**config.mk**
```make
export PLATFORM = asap7
export DESIGN_NAME = stopwatch_run_ctrl_flat
export DESIGN_NICKNAME = d
export VERILOG_FILES = /design/src/rtl/stopwatch_run_ctrl_if.sv /design/src/rtl/stopwatch_run_ctrl.sv /design/src/flat_wrapper.sv
export SDC_FILE = /design/constraint.sdc
export NUM_CORES = 1
export LEC_CHECK = 0
export ABC_AREA = 1
export BUFFER_PORTS_ARGS = -buffer_cell BUFx3_ASAP7_75t_R
export CORE_UTILIZATION = 52
export CORNER = WC
export CTS_CLUSTER_DIAMETER = 8
export CTS_CLUSTER_SIZE = 24
export DETAILED_ROUTE_END_ITERATION = 10
export PLACE_DENSITY = 0.76
export SLEW_MARGIN = 20
export SYNTH_ARGS = -nofsm -noshare
export SYNTH_HDL_FRONTEND = slang
export SYNTH_SLANG_ARGS = --single-unit
export TNS_END_PERCENT = 20
```
**constraint.sdc**
```tcl
# times in ps, capacitances in fF
create_clock -name clk -period 630 [get_ports clk]
set_input_delay 94.5 -clock clk [delete_from_list [all_inputs] [get_ports clk]]
set_output_delay 94.5 -clock clk [all_outputs]
set_load 2 [all_outputs]
```
**src/rtl/stopwatch_run_ctrl_if.sv**
```systemverilog
// Key inputs, counter handshake and display outputs of the stopwatch run/lap controller.
// The slave modport is the controller side. The master modport is the board/datapath side.
`timescale 1ns/1ps
interface stopwatch_run_ctrl_if;
  logic        btn_ss;
  logic        btn_lap;
  logic [19:0] cnt_bcd;
  logic        cnt_wrap;
  logic        cnt_en;
  logic        cnt_clr;
  logic [19:0] disp_bcd;
  logic        lap_act;
  logic [1:0]  state;

  modport slave (
    input  btn_ss,
    input  btn_lap,
    input  cnt_bcd,
    input  cnt_wrap,
    output cnt_en,
    output cnt_clr,
    output disp_bcd,
    output lap_act,
    output state
  );

  modport master (
    output btn_ss,
    output btn_lap,
    output cnt_bcd,
    output cnt_wrap,
    input  cnt_en,
    input  cnt_clr,
    input  disp_bcd,
    input  lap_act,
    input  state
  );
endinterface

```
**src/rtl/stopwatch_run_ctrl.sv**
```systemverilog
// Run/lap controller for the 000.00-999.99 stopwatch.
// It debounces the start/stop and lap/reset keys and sequences the counter enable and clear.
// It also holds the lap snapshot and selects the live or frozen digits for the display mux.
`timescale 1ns/1ps
module stopwatch_run_ctrl #(
  parameter int unsigned DEB_CNT      = 250000,
  parameter bit          STOP_ON_WRAP = 1'b1
) (
  input logic                 clk,
  input logic                 rst,
  stopwatch_run_ctrl_if.slave bus
);

  localparam int unsigned     CW       = (DEB_CNT > 1) ? $clog2(DEB_CNT) : 1;
  localparam logic [CW-1:0]   CNT_LAST = CW'(DEB_CNT - 1);

  typedef enum logic [1:0] {
    IDLE = 2'b00,
    RUN  = 2'b01,
    LAP  = 2'b10,
    STOP = 2'b11
  } state_t;

  // Key index 0 = start/stop, 1 = lap/reset
  logic [1:0]    key_raw;
  logic [1:0]    key_s1;
  logic [1:0]    key_sync;
  logic [1:0]    key_deb;
  logic [1:0]    key_deb_q;
  logic [1:0]    key_press;
  logic [CW-1:0] deb_cnt [2];

  logic ss_press;
  logic lap_press;

  state_t      st;
  state_t      st_nxt;
  logic        capture;
  logic        clr_req;
  logic        wrap_stop;

  logic        cnt_en_q;
  logic        cnt_clr_q;
  logic        lap_act_q;
  logic [19:0] disp_q;
  logic [19:0] lap_reg;

  logic        cnt_en_nxt;
  logic        cnt_clr_nxt;
  logic        lap_act_nxt;
  logic [19:0] disp_nxt;
  logic [19:0] lap_reg_nxt;

  assign key_raw = {bus.btn_lap, bus.btn_ss};

  // Synchronize, debounce and edge-detect both keys.
  // The press pulse is registered, so the FSM acts one cycle after deb rises.
  always_ff @(posedge clk or posedge rst) begin
    if (rst) begin
      key_s1    <= '0;
      key_sync  <= '0;
      key_deb   <= '0;
      key_deb_q <= '0;
      key_press <= '0;
      for (int unsigned i = 0; i < 2; i++) begin
        deb_cnt[i] <= '0;
      end
    end else begin
      key_s1    <= key_raw;
      key_sync  <= key_s1;
      key_deb_q <= key_deb;
      key_press <= key_deb & ~key_deb_q;
      for (int unsigned i = 0; i < 2; i++) begin
        if (key_sync[i] == key_deb[i]) begin
          deb_cnt[i] <= '0;
        end else if (deb_cnt[i] == CNT_LAST) begin
          key_deb[i] <= key_sync[i];
          deb_cnt[i] <= '0;
        end else begin
          deb_cnt[i] <= deb_cnt[i] + CW'(1);
        end
      end
    end
  end

  assign ss_press  = key_press[0];
  assign lap_press = key_press[1];
  assign wrap_stop = STOP_ON_WRAP && bus.cnt_wrap && ((st == RUN) || (st == LAP));

  // State register and registered outputs, loaded from the next-state decode.
  always_ff @(posedge clk or posedge rst) begin
    if (rst) begin
      st        <= IDLE;
      cnt_en_q  <= 1'b0;
      cnt_clr_q <= 1'b0;
      lap_act_q <= 1'b0;
      disp_q    <= '0;
      lap_reg   <= '0;
    end else begin
      st        <= st_nxt;
      cnt_en_q  <= cnt_en_nxt;
      cnt_clr_q <= cnt_clr_nxt;
      lap_act_q <= lap_act_nxt;
      disp_q    <= disp_nxt;
      lap_reg   <= lap_reg_nxt;
    end
  end

  // Next-state decode. Start/stop beats lap, and a counter wrap beats both.
  always_comb begin
    st_nxt  = st;
    capture = 1'b0;
    clr_req = 1'b0;
    case (st)
      IDLE: begin
        if (ss_press) begin
          st_nxt = RUN;
        end else if (lap_press) begin
          st_nxt  = IDLE;
          clr_req = 1'b1;
        end
      end
      RUN: begin
        if (wrap_stop || ss_press) begin
          st_nxt = STOP;
        end else if (lap_press) begin
          st_nxt  = LAP;
          capture = 1'b1;
        end
      end
      LAP: begin
        if (wrap_stop || ss_press) begin
          st_nxt = STOP;
        end else if (lap_press) begin
          st_nxt = RUN;
        end
      end
      STOP: begin
        if (ss_press) begin
          st_nxt = RUN;
        end else if (lap_press) begin
          st_nxt  = IDLE;
          clr_req = 1'b1;
        end
      end
      default: st_nxt = IDLE;
    endcase
  end

  // Output decode from the next state. The display shows the snapshot only while in LAP.
  always_comb begin
    cnt_en_nxt  = (st_nxt == RUN) || (st_nxt == LAP);
    lap_act_nxt = (st_nxt == LAP);
    cnt_clr_nxt = clr_req;
    lap_reg_nxt = capture ? bus.cnt_bcd : lap_reg;
    disp_nxt    = lap_act_nxt ? lap_reg_nxt : bus.cnt_bcd;
  end

  assign bus.cnt_en   = cnt_en_q;
  assign bus.cnt_clr  = cnt_clr_q;
  assign bus.lap_act  = lap_act_q;
  assign bus.disp_bcd = disp_q;
  assign bus.state    = st;

endmodule

```
**src/flat_wrapper.sv**
```systemverilog
// flat-port wrapper written by rule: the top's interface ports become plain ports
module stopwatch_run_ctrl_flat 
#(
  parameter int unsigned DEB_CNT      = 250000,
  parameter bit          STOP_ON_WRAP = 1'b1
)
  (clk, rst, bus_btn_ss, bus_btn_lap, bus_cnt_bcd, bus_cnt_wrap, bus_cnt_en, bus_cnt_clr, bus_disp_bcd, bus_lap_act, bus_state);
  stopwatch_run_ctrl_if bus_i ();
  input logic clk;
  input logic rst;
  input wire logic [$bits(bus_i.btn_ss)-1:0] bus_btn_ss;
  input wire logic [$bits(bus_i.btn_lap)-1:0] bus_btn_lap;
  input wire logic [$bits(bus_i.cnt_bcd)-1:0] bus_cnt_bcd;
  input wire logic [$bits(bus_i.cnt_wrap)-1:0] bus_cnt_wrap;
  output wire logic [$bits(bus_i.cnt_en)-1:0] bus_cnt_en;
  output wire logic [$bits(bus_i.cnt_clr)-1:0] bus_cnt_clr;
  output wire logic [$bits(bus_i.disp_bcd)-1:0] bus_disp_bcd;
  output wire logic [$bits(bus_i.lap_act)-1:0] bus_lap_act;
  output wire logic [$bits(bus_i.state)-1:0] bus_state;
  assign bus_i.btn_ss = bus_btn_ss;
  assign bus_i.btn_lap = bus_btn_lap;
  assign bus_i.cnt_bcd = bus_cnt_bcd;
  assign bus_i.cnt_wrap = bus_cnt_wrap;
  assign bus_cnt_en = bus_i.cnt_en;
  assign bus_cnt_clr = bus_i.cnt_clr;
  assign bus_disp_bcd = bus_i.disp_bcd;
  assign bus_lap_act = bus_i.lap_act;
  assign bus_state = bus_i.state;
  stopwatch_run_ctrl #(.DEB_CNT(DEB_CNT), .STOP_ON_WRAP(STOP_ON_WRAP)) u_core (.clk(clk), .rst(rst), .bus(bus_i));
endmodule
```
Word-level counts from Yosys, hierarchy flattened --
Index checks and enable logic that the tools add are counted. W data, S select, Z words.
Storage, ports and cells: bits in registers 91, input port bits 25, logic and storage cells 55
Cells by class: add/sub/neg operators 2, equality and inequality tests 9, multiplexer cells 18, bitwise logic cells 4, reductions and logical operators 8
Operator list (number):
- $mux W18 | 4
- $mux W20 | 2
- $add A18 B1 Y18 const B | 2
- $eq A18 B18 Y1 const B | 2
- $mux W2 | 6
- $eq A2 B2 Y1 const B | 3
- $pmux W2 S3 | 1
- $mux W1 | 5
- $eq A2 B1 Y1 const B | 2
- $reduce_and A2 Y1 | 2
- $logic_or A1 B1 Y1 | 3
- $and A2 B2 Y2 | 1
- $eq A1 B1 Y1 | 2
- $logic_not A2 Y1 | 1
- $not A1 Y1 | 2
- $not A2 Y2 | 1
- $reduce_or A2 Y1 | 1
- $logic_and A1 B1 Y1 | 1

Logic depth before layout (Yosys ltp) --
Gate-level depths: netlist of the first run.
depth in word-level cells 8, mapped depth 10, gate-level depth less buffers 8

Least setup slack after synthesis of the first run --
Ideal clock, no wire load.
kind register to register, start register u_core.st[1], in the netlist u_core.bus.state[1], end register u_core.disp_q[0], in the netlist u_core.bus.disp_bcd[0], library setup time 37.1 ps, arrival time 355.6 ps, setup slack 237.4 ps, stages on the path, launching flop included 9, cell sequence DFFASRHQNx1 > INVx3 > NOR2x1 > AOI21x1 > INVx1 > AOI21x1 > NAND2x2 > BUFx6f > OAI21x1
On the way: word-level cells in the longest chain between the ends 8, elaborated cells on any way between the ends 20
RTL lines:
- start: declaration | RTL line stopwatch_run_ctrl.sv:36 | state_t st;
- start signal: assignment | RTL line stopwatch_run_ctrl.sv:100 | st <= st_nxt;
- $eq A2 B1 Y1 / $eq A2 B2 Y1 (equally long branches) | RTL line stopwatch_run_ctrl.sv:88, stopwatch_run_ctrl.sv:114
- $logic_or A1 B1 Y1 | RTL line stopwatch_run_ctrl.sv:88 | assign wrap_stop = STOP_ON_WRAP && bus.cnt_wrap && ((st == RUN) || (st == LAP));
- $logic_and A1 B1 Y1 | RTL line stopwatch_run_ctrl.sv:88
- $logic_or A1 B1 Y1 | RTL line stopwatch_run_ctrl.sv:124, stopwatch_run_ctrl.sv:132
- $mux W2 (tied with other cells) | RTL line stopwatch_run_ctrl.sv:124 | if (wrap_stop || ss_press) begin
- $pmux W2 S3 / $mux W1 (equally long branches) | RTL line stopwatch_run_ctrl.sv:114 | case (st)
- $eq A2 B2 Y1 / $mux W20 (equally long branches) | RTL line stopwatch_run_ctrl.sv:153, stopwatch_run_ctrl.sv:155
- $mux W20 (*) | RTL line stopwatch_run_ctrl.sv:156 | disp_nxt = lap_act_nxt ? lap_reg_nxt : bus.cnt_bcd;
- via u_core.disp_nxt[0] | RTL line stopwatch_run_ctrl.sv:51 | logic [19:0] disp_nxt;
- end signal: assignment | RTL line stopwatch_run_ctrl.sv:104 | disp_q <= disp_nxt;
- end: declaration | RTL line stopwatch_run_ctrl.sv:45 | logic [19:0] disp_q;
Mark *: on every way through the listed nets, which the timed path passes. The rest lies on a longest branch. A chain may end at the register's enable or synchronous reset.

Final worst setup path of the first run --
start register u_core.st[0], in the netlist u_core.bus.state[0], end register u_core.disp_q[19], in the netlist u_core.bus.disp_bcd[19]
The elaborated chain is that of the path after synthesis.

==> impl_metrics.py, run 1 <==
metrics = {
    "synth": {
        "synthAdderAreaFrac_pct": 0,
        "yosys.cell_count.top_type": "INVx1_ASAP7_75t_R",
        "synthFlopType": "DFFASRHQNx1_ASAP7_75t_R",
        "list_of_most_frequent_post_synthesis_cells": "94 x INVx1_ASAP7_75t_R, 91 x DFFASRHQNx1_ASAP7_75t_R, 72 x OAI21x1_ASAP7_75t_R, 48 x NOR2x1_ASAP7_75t_R, 46 x NAND2x1_ASAP7_75t_R",
        "synthXorXnorAreaFrac_pct": 2.57,
        "post_synth.cell_area_avg_um2": 0.145,
        "netlist_area_um2": 69.1,
        "synth_top_area_share_pct": 49.9,
        "main_combinational_cell_family_by_area_after_synthesis": "simple AND/OR/NAND/NOR gates",
        "synth_area_leader_cell": "DFFASRHQNx1_ASAP7_75t_R",
        "async_reset_ff_share_pct": 100,
        "synthesis.instances": 475,
        "synthesis.yosys.warnings": 1,
        "ys_ff_latch": 91,
        "post_synth_and_or_nand_nor_area_fraction_pct": 21.9,
        "synth_cell_type_count": 29,
        "synth_compound_gate_area_share_pct": 17.0,
        "synth-seq-area-share_pct": 49.9,
        "netlist_top_cells_area": "DFFASRHQNx1_ASAP7_75t_R 50%, OAI21x1_ASAP7_75t_R 12%, NOR2x1_ASAP7_75t_R 6.1%",
    },
    "run": {
        "cap_viol_max_count": 0,
    },
    "timing": {
        "worst_pin_slew_ps": 185,
        "slew_violations": 0,
        "max_clock_freq_mhz": 2080,
        "worst_slack_ps": 150,
        "setup_tns_ps": 0,
        "report.final.setup_viol": 0,
        "rsz0062_at_grt": "no",
        "relSlewSlack_pct": 42.1,
        "finalClockSkew_ps": 7.36,
        "min_period_over_period_pct": 76.2,
        "final.min_clock_period_ps": 480,
        "timing.final.hold_violations": 0,
    },
    "clock_tree": {
        "clock_tree_from_tritoncts": "built",
        "cts.clk_slew.worst_paths_ps": 44,
        "cts-htree-levels": 3,
        "cts_hold_buffers": 2,
        "root_buffer": "BUFx4_ASAP7_75t_R",
        "clock_latency_ps": 95,
        "cts.repair_timing.setup_buffer_count": 0,
        "cts_max_path_buffers": 2,
        "cts.sinks": 91,
        "cts_buffers": 9,
        "cts_resizes": 0,
    },
    "global_route": {
        "grtUsagem4_pct": 1.79,
        "gr_usage_total_pct": 7.52,
        "groute.layer.m3.usage_pct": 15.7,
        "grt_first_pass_wirelength_um": 1790,
        "most_crowded_layer_gr": "M2",
        "grt_remaining_overflow": 0,
        "grt_util_m2_pct": 16.7,
        "via_count_of_the_first_global_routing_pass": 3964,
        "grt_max_degree": 53,
    },
    "power": {
        "static-leakage-power_uw": 0.798,
        "power_frac_clock_pct": 38.8,
        "power.combinational.fraction_pct": 10.7,
        "intPower_uw": 127,
        "areal_power_density_over_the_cells_nw_per_um2": 2350,
        "netsw_uw": 61.9,
        "seqPwrFrac_pct": 50.6,
        "worst_case_vdd_ir_drop_mv": 1.15,
        "power_switching_share_pct": 32.7,
    },
    "die": {
        "placement_rows": 42,
        "floorplan.die.height_um": 13.5,
        "design.portCount": 50,
        "core_area_um2": 130,
        "die_w_um": 13.5,
        "floorplan.initialDensity_pct": 53.0,
        "floorplan.die_area_um2": 183,
    },
    "setup_path": {
        "timing.critical_path.arrival_ps": 540,
        "critical_path.max_fanout": 21,
        "rr_worst_depth": 6,
        "required_ps": 690,
        "crit_path_start": "u_core.bus.state[0]",
        "r2r-start": "u_core.bus.state[0]",
        "crit-reg2reg-capture": "u_core.bus.disp_bcd[19]",
        "critPathCapture": "u_core.bus.disp_bcd[19]",
        "endpoint_kind": "flop",
        "crit_type": "flop to flop",
        "timing.reg2reg.setup_slack_ps": 150,
        "setup.worst_path.start_class": "flop",
    },
    "hold_path": {
        "tightest_hold_check_type": "primary input to flop",
    },
    "drt": {
        "wire_length_after_detailed_routing_um": 1060,
        "via_per_inst": 6.00,
        "first_iter_violations": 81,
        "routed-via-count": 4252,
        "ant_nets_after_route": 0,
        "routedWlPerCell_um": 1.49,
        "firstDrtPassIters": 3,
        "detail_route.drc_violations": 0,
    },
    "place": {
        "dp.final_hpwl_um": 802,
        "dpl.cell_count": 691,
        "placement.io_buffers": 49,
        "detailedPlace.worstSlack_ps": 153,
        "globalplace.congestion": 0.524,
    },
    "cells_and_area": {
        "multi_input_comb_area_um2": 28.7,
        "register_area_um2": 34.5,
        "finish.net_count": 645,
        "filler_cell_count": 674,
        "drive_above_1_share_pct": 18.9,
        "largest_register_ff_count": 36,
        "syn2layout_area_growth_pct": 16.4,
        "n_antenna_cell": 0,
        "layoutNonFillerInstCount": 709,
    },
    "outcome": {
        "run_status": "complete, no violations",
    },
}
==> cell families after synthesis <==
kind of cell / after synthesis
AOI/OAI and AO/OA: 101
xor gates and xnor gates: 11
buffers and inverters: 109
DFF: 91
other: 1
and+or+nand+nor: 162
==> power groups by stage <==
stage                     clock network (uW)  registers [uW]  logic [uW]
after global routing                    79.0            95.9        21.6
after floorplan                            0            99.1        12.5
after global placement                     0            98.8        19.9
after detailed placement                   0            98.8        20.1
final                                   73.4            95.8        20.2
after CTS                               75.0            95.8        20.3
==> critical path: stages, from the launching register on <==
cell                     delay (ps)
DFFASRHQNx1_ASAP7_75t_R         145
XOR2x1_ASAP7_75t_R               64
AOI21x1_ASAP7_75t_R              34
NAND2x2_ASAP7_75t_R              50
AOI21x1_ASAP7_75t_R              46
NAND2x2_ASAP7_75t_R              70
OAI21x1_ASAP7_75t_R              36
==> stage by stage <==
stage | power [uW] | util [%] | hold slack, ps | area (um^2)
after detailed placement | 119 | 60.4 | 68.8 | 78.8
after global placement | 119 | 60.4 | 68.7 | 78.8
after global routing | 196 | 61.7 | 7.04 | 80.5
after floorplan | 112 | - | 67.2 | 73.0
after CTS | 191 | 61.7 | 10.6 | 80.5
final | 189 | 61.7 | 13.0 | 80.5
==> placed cells by master (no fill, tap or decap), types with 6 or more instances in the layout <==
| cell | instances |
|---|---|
| AND2x2_ASAP7_75t_R | 21 |
| AND3x1_ASAP7_75t_R | 26 |
| AO21x1_ASAP7_75t_R | 8 |
| AOI21x1_ASAP7_75t_R | 10 |
| BUFx3_ASAP7_75t_R | 52 |
| BUFx4_ASAP7_75t_R | 9 |
| DFFASRHQNx1_ASAP7_75t_R | 91 |
| INVx1_ASAP7_75t_R | 93 |
| NAND2x1_ASAP7_75t_R | 46 |
| NAND3x1_ASAP7_75t_R | 6 |
| NOR2x1_ASAP7_75t_R | 48 |
| OA21x2_ASAP7_75t_R | 6 |
| OAI21x1_ASAP7_75t_R | 72 |
| TIEHIx1_ASAP7_75t_R | 91 |
| XOR2x2_ASAP7_75t_R | 8 |
==> how the worst min path moves through the flow <==
stage | start | end | slack (ps) | depth (start not counted)
finish | bus_cnt_bcd[5] | u_core.bus.disp_bcd[5] | 13 | 3
global route | bus_cnt_bcd[3] | u_core.bus.disp_bcd[3] | 7 | 3
CTS | bus_cnt_bcd[5] | u_core.bus.disp_bcd[5] | 11 | 3
detailed placement | u_core.key_s1[0] | u_core.key_sync[0] | 69 | 1
global placement | u_core.key_s1[1] | u_core.key_sync[1] | 69 | 1
floorplan | u_core.key_s1[0] | u_core.key_sync[0] | 67 | 1
==> per-layer routing <==
metal / wire length (um) / share of wire, %
M7: 0 / 0
M6: 0 / 0
M5: 29 / 2.7
M4: 90 / 8.5
M3: 552 / 52
M2: 385 / 36
==> cell type report <==
class	instances	area share [%]
clock inverters	7	0.797
tie cells	91	4.95
multi-input cells	274	35.6
clock buffers	9	1.14
repair buffers	56	6.12
well taps	84	3.04
inverters	97	5.45
flip-flops and latches	91	42.9
Note: power is estimated with default switching activity, not from simulation.
==> run 2, diff against run 1 <==
Settings changed: PLACE_DENSITY 0.76 to 0.79.
Clock period 630 ps to 415 ps, I/O delays scaled along.
==> run 2 against run 1 <==
Against the previous run: non-clock buffer count up 48; critical endpoint is now u_core.bus.disp_bcd[10]; flip-flop and latch count unchanged; register-to-register slack worse by 140 ps; cell count up 6.9%; critical path depth up 2; highest routed layer unchanged; largest cell class unchanged.
==> impl_metrics.py, run 2 (synthesized netlist as in run 1, its figures left out) <==
metrics = {
    "outcome": {
        "run_status": "complete, no violations",
    },
    "hold_path": {
        "tightest_hold_check_type": "primary input to flop",
        "hold_start": "bus_cnt_bcd[0]",
    },
    "die": {
        "design.portCount": 50,
        "floorplan.die.height_um": 13.5,
        "floorplan.die_area_um2": 183,
        "die_w_um": 13.5,
        "floorplan.initialDensity_pct": 53.0,
        "placement_rows": 42,
        "core_area_um2": 130,
    },
    "cells_and_area": {
        "filler_cell_count": 673,
        "layout.cells.most_common": "INVx1_ASAP7_75t_R",
        "syn2layout_area_growth_pct": 23.0,
        "largest_register_ff_count": 36,
        "layout.cell_area.non_filler_um2": 85.0,
        "most-common-layout-cells": "93 x INVx1_ASAP7_75t_R, 91 x DFFASRHQNx1_ASAP7_75t_R, 91 x TIEHIx1_ASAP7_75t_R",
        "register_area_um2": 34.5,
        "finish.net_count": 694,
        "multi_input_comb_area_um2": 29.0,
        "drive_above_1_share_pct": 25.1,
        "n_antenna_cell": 0,
    },
    "clock_tree": {
        "cts-htree-levels": 3,
        "cts_buffers": 9,
        "cts.sinks": 91,
        "root_buffer": "BUFx4_ASAP7_75t_R",
        "clock_latency_ps": 96,
        "cts_max_path_buffers": 2,
        "cts.clk_slew.worst_paths_ps": 43,
        "clock_tree_from_tritoncts": "built",
    },
    "drt": {
        "via_per_inst": 5.99,
        "routed-via-count": 4541,
        "ant_nets_after_route": 0,
        "firstDrtPassIters": 4,
        "detail_route.drc_violations": 0,
        "first_iter_violations": 36,
        "routedWlPerCell_um": 1.50,
        "wire_length_after_detailed_routing_um": 1140,
    },
    "place": {
        "placement.io_buffers": 49,
        "detailedPlace.worstSlack_ps": -3.60,
        "globalplace.congestion": 0.542,
        "dp.final_hpwl_um": 837,
        "dpl-instance-area_um2": 80.3,
    },
    "timing": {
        "worst_slack_ps": 8.24,
        "worst_pin_slew_ps": 161,
        "timing.final.hold_violations": 0,
        "setup_tns_ps": 0,
        "tightest_hold_margin_ps": 7.39,
        "min_period_over_period_pct": 98.0,
        "rsz0062_at_grt": "yes",
        "relSlewSlack_pct": 49.8,
        "report.final.setup_viol": 0,
        "max_clock_freq_mhz": 2460,
        "slew_violations": 0,
        "final.min_clock_period_ps": 407,
        "finalClockSkew_ps": 7.37,
    },
    "setup_path": {
        "critPathCapture": "u_core.bus.disp_bcd[10]",
        "crit_path_start": "u_core.bus.state[1]",
        "critical_path.max_fanout": 6,
        "cell_family_with_the_largest_share_of_critical_path_delay": "flip-flops",
        "cp_num_buf_inv": 3,
        "timing.reg2reg.setup_slack_ps": 8,
        "critPathMostFrequentCell": "NAND2x2_ASAP7_75t_R",
        "crit_type": "flop to flop",
        "required_ps": 482,
        "timing.critical_path.arrival_ps": 473,
        "critical_path.slowest_cell": "DFFASRHQNx1_ASAP7_75t_R",
        "endpoint_kind": "flop",
        "crit-reg2reg-capture": "u_core.bus.disp_bcd[10]",
        "setup.worst_path.start_class": "flop",
        "path_depth": 8,
        "r2r-start": "u_core.bus.state[1]",
        "critical_path.cell_chain": "INVx3 > BUFx3 > AOI211x1 > NOR2x1 > NAND2x2 > NAND2x2 > BUFx6f > OAI21x1",
        "rr_worst_depth": 8,
        "cp_slowest_stage_delay_ps": 122,
    },
    "global_route": {
        "grt_remaining_overflow": 0,
        "grt_max_degree": 46,
        "gr_usage_total_pct": 8.05,
        "via_count_of_the_first_global_routing_pass": 4305,
        "grt_first_pass_wirelength_um": 1910,
    },
    "power": {
        "areal_power_density_over_the_cells_nw_per_um2": 3460,
        "static-leakage-power_uw": 0.895,
        "worst_case_vdd_ir_drop_mv": 1.70,
    },
    "run": {
        "cap_viol_max_count": 0,
    },
}
[run 2: worst min-delay path by stage]
stage / end / slack, ps / cells after the start
finish: u_core.bus.disp_bcd[0] / 7 / 4
global route: u_core.bus.disp_bcd[18] / 0.7 / 4
CTS: u_core.bus.disp_bcd[1] / 5 / 4
detailed placement: u_core.key_s1[1] / 67 / 1
global placement: u_core.key_s1[1] / 67 / 1
floorplan: u_core.key_s1[0] / 43 / 0
[run 2: final cells by class]
| type | instances | area share, % |
|---|---|---|
| inverters | 97 | 5.16 |
| clock buffers | 11 | 1.37 |
| repair buffers | 104 | 10.7 |
| well taps | 84 | 2.88 |
| flip-flops and latches | 91 | 40.6 |
| multi-input cells | 275 | 34.1 |
| clock inverters | 5 | 0.532 |
| tie cells | 91 | 4.68 |
[run 2: what timing repair did]
item	in CTS	in global routing
gates cloned	0	1
resized for setup	0	9
pin swaps	2	7
hold buffers	25	0
setup endpoints to repair	21	23
setup buffers	0	7
hold endpoints to repair	84	0
[run 2: tightest hold or removal path, delay by kind of cell]
family	cells	cell delay [ps]
AOI/OAI and AO/OA	2	21
buffers and inverters	2	50
[run 2: metrics by stage]
stage                     utilization (%)  instances  total power (uW)
final                                65.2        758               294
after global routing                 65.2        758               305
after global placement               61.6        709               181
after CTS                            64.2        750               296
after detailed placement             61.6        709               181
after floorplan                         -        565               169
[run 2: report_power, final]
part	internal [uW]	switching, uW
sequential	143	1.70
clock	44.2	70.1
combinational	13.5	20.4
[run 2: metal layers]
| layer | share of wire (%) | vias to the layer above | wire length, um | global-route usage (%) |
|---|---|---|---|---|
| M1 | - | 1768 | - | - |
| M2 | 36 | 2541 | 415 | 17.7 |
| M3 | 52 | 203 | 597 | 16.6 |
| M4 | 8.0 | 29 | 91 | 2.12 |
| M5 | 3.1 | 0 | 35 | 3.02 |
| M6 | 0 | 0 | 0 | 0 |
| M7 | 0 | - | 0 | 0 |
==> run 3, diff against run 2 <==
Clock period 415 ps to 350 ps, I/O delays scaled along.
==> run 3 against run 2 <==
Against the previous run: critical endpoint is now u_core.bus.disp_bcd[16]; worst setup slack worse by 51 ps; utilization up 5.2 points; the flow now finishes with violations (negative setup slack); maximum frequency is 3.5% higher; combinational power up 34%; cell count increased by 10%; via count increased by 6.6%; wire length increased by 8.2%; critical path depth up 1; first-iteration DRC count rose by 42%.
==> impl_metrics.py, run 3 (synthesized netlist as in run 1, its figures left out) <==
metrics = {
    "timing": {
        "slew_violations": 0,
        "max_clock_freq_mhz": 2540,
        "worst_pin_slew_ps": 149,
        "final.min_clock_period_ps": 393,
        "worst_slack_ps": -43.1,
        "timing.final.hold_violations": 0,
        "relSlewSlack_pct": 53.3,
        "report.final.setup_viol": 58,
        "finalClockSkew_ps": 7.04,
        "rsz0062_at_grt": "yes",
        "min_period_over_period_pct": 112,
    },
    "drt": {
        "ant_nets_after_route": 0,
        "routedWlPerCell_um": 1.48,
        "routed.top_layer": "M5",
        "wire_length_after_detailed_routing_um": 1230,
        "first_iter_violations": 51,
        "drt-m2-wl_um": 420,
        "routed-via-count": 4839,
        "detail_route.drc_violations": 0,
        "detailroute.wirelength.m3_um": 674,
        "m4_length_um": 108,
        "firstDrtPassIters": 2,
        "via_per_inst": 5.80,
    },
    "setup_path": {
        "critPathMostFrequentCell": "AOI21x1_ASAP7_75t_R",
        "timing.reg2reg.setup_slack_ps": -43,
        "crit_type": "flop to flop",
        "critical_path.cell_chain": "BUFx3 > INVx5 > AO21x1 > AOI21x1 > INVx1 > AOI21x1 > NAND2x2 > BUFx12f > OAI21x1",
        "endpoint_kind": "flop",
        "cell_family_with_the_largest_share_of_critical_path_delay": "buffers and inverters",
        "cp_num_buf_inv": 4,
        "cp_slowest_stage_delay_ps": 108,
        "setup.worst_path.start_class": "flop",
        "critical_path.max_fanout": 15,
        "critical_path.slowest_cell": "DFFASRHQNx1_ASAP7_75t_R",
        "required_ps": 417,
        "timing.critical_path.arrival_ps": 460,
    },
    "clock_tree": {
        "cts_buffers": 9,
        "root_buffer": "BUFx4_ASAP7_75t_R",
        "cts-htree-levels": 3,
        "clock_tree_from_tritoncts": "built",
        "cts.clk_slew.worst_paths_ps": 41,
        "clock_latency_ps": 96,
        "cts_max_path_buffers": 2,
        "cts.sinks": 91,
    },
    "cells_and_area": {
        "layoutNonFillerInstCount": 834,
        "n_antenna_cell": 0,
        "largest_register_ff_count": 36,
        "drive_above_1_share_pct": 34.0,
        "finish.net_count": 770,
        "layout.cells.most_common": "BUFx2_ASAP7_75t_R",
        "most-common-layout-cells": "102 x BUFx2_ASAP7_75t_R, 91 x INVx1_ASAP7_75t_R, 91 x DFFASRHQNx1_ASAP7_75t_R, 91 x TIEHIx1_ASAP7_75t_R, 72 x OAI21x1_ASAP7_75t_R",
        "syn2layout_area_growth_pct": 32.8,
    },
    "place": {
        "dpl.cell_count": 769,
        "detailedPlace.worstSlack_ps": -41.1,
        "globalplace.congestion": 0.529,
        "dp.final_hpwl_um": 923,
        "placement.io_buffers": 49,
    },
    "run": {
        "cap_viol_max_count": 0,
    },
    "die": {
        "die_w_um": 13.5,
        "placement_rows": 42,
        "floorplan.initialDensity_pct": 53.0,
        "floorplan.die_area_um2": 183,
        "core_area_um2": 130,
        "design.portCount": 50,
        "floorplan.die.height_um": 13.5,
    },
    "outcome": {
        "failed_checks": "negative setup slack",
        "run_status": "finished with violations",
    },
    "power": {
        "static-leakage-power_uw": 1.05,
        "areal_power_density_over_the_cells_nw_per_um2": 3990,
        "worst_case_vdd_ir_drop_mv": 2.18,
    },
    "global_route": {
        "gr_usage_total_pct": 8.89,
        "via_count_of_the_first_global_routing_pass": 4831,
        "grt_remaining_overflow": 0,
        "grt_max_degree": 41,
        "grt_first_pass_wirelength_um": 2120,
    },
    "hold_path": {
        "tightest_hold_check_type": "primary input to asynchronous set/reset pin",
    },
}
run 3: layout make-up:
type,instances,area (um^2)
flip-flops and latches,91,34.5
inverters,97,4.42
repair buffers,181,15.3
fillers,616,38.6
clock inverters,4,0.394
well taps,84,2.45
clock buffers,12,1.44
multi-input cells,274,29.3
tie cells,91,3.98
run 3: tightest hold or removal path, cell delays in order:
cell               delay [ps]
BUFx2_ASAP7_75t_R          23
BUFx3_ASAP7_75t_R          27
INVx4_ASAP7_75t_R          51
run 3: repair_timing:
item,in CTS,in global routing
hold endpoints to repair,78,1
pin swaps,12,7
hold buffers,46,1
resized for setup,18,18
setup buffers,0,2
endpoints found under the setup margin,60,71
run 3: power by group:
group	switching (uW)	total [uW]	internal, uW
Clock	83.0	147	64.4
Combinational	25.9	46.5	19.8
Sequential	1.98	172	170
run 3: final timing paths:
path	from	to	cells after the start
min in group clk	bus_cnt_bcd[13]	u_core.lap_reg[13]	4
min reg2reg	u_core.key_s1[0]	u_core.key_sync[0]	1
min	rst	u_core.deb_cnt[2]	3
max	u_core.bus.state[0]	u_core.bus.disp_bcd[16]	9
max reg2reg	u_core.bus.state[0]	u_core.bus.disp_bcd[16]	9
max in group asynchronous	rst	u_core.deb_cnt[9]	4
run 3: metrics by stage:
| stage | instance area (um^2) | hold slack [ps] | util [%] | total power (uW) | TNS (ps) |
|---|---|---|---|---|---|
| floorplan | 73.1 | 33.6 | - | 200 | -1570 |
| global placement | 85.1 | 57.2 | 65.2 | 216 | -1044 |
| detailed placement | 85.1 | 57.7 | 65.2 | 216 | -1421 |
| CTS | 90.9 | 2.03 | 69.7 | 368 | -1573 |
| global route | 91.8 | 0.956 | 70.4 | 379 | -2399 |
| finish | 91.8 | 3.70 | 70.4 | 366 | -1580 |
run 3: layer usage:
| layer | up-vias | GRT usage, % |
|---|---|---|
| M5 | 0 | 2.82 |
| M1 | 1918 | - |
| M7 | - | 0 |
| M6 | 0 | 0 |
| M3 | 232 | 19.7 |
| M2 | 2659 | 18.6 |
| M4 | 30 | 2.08 |
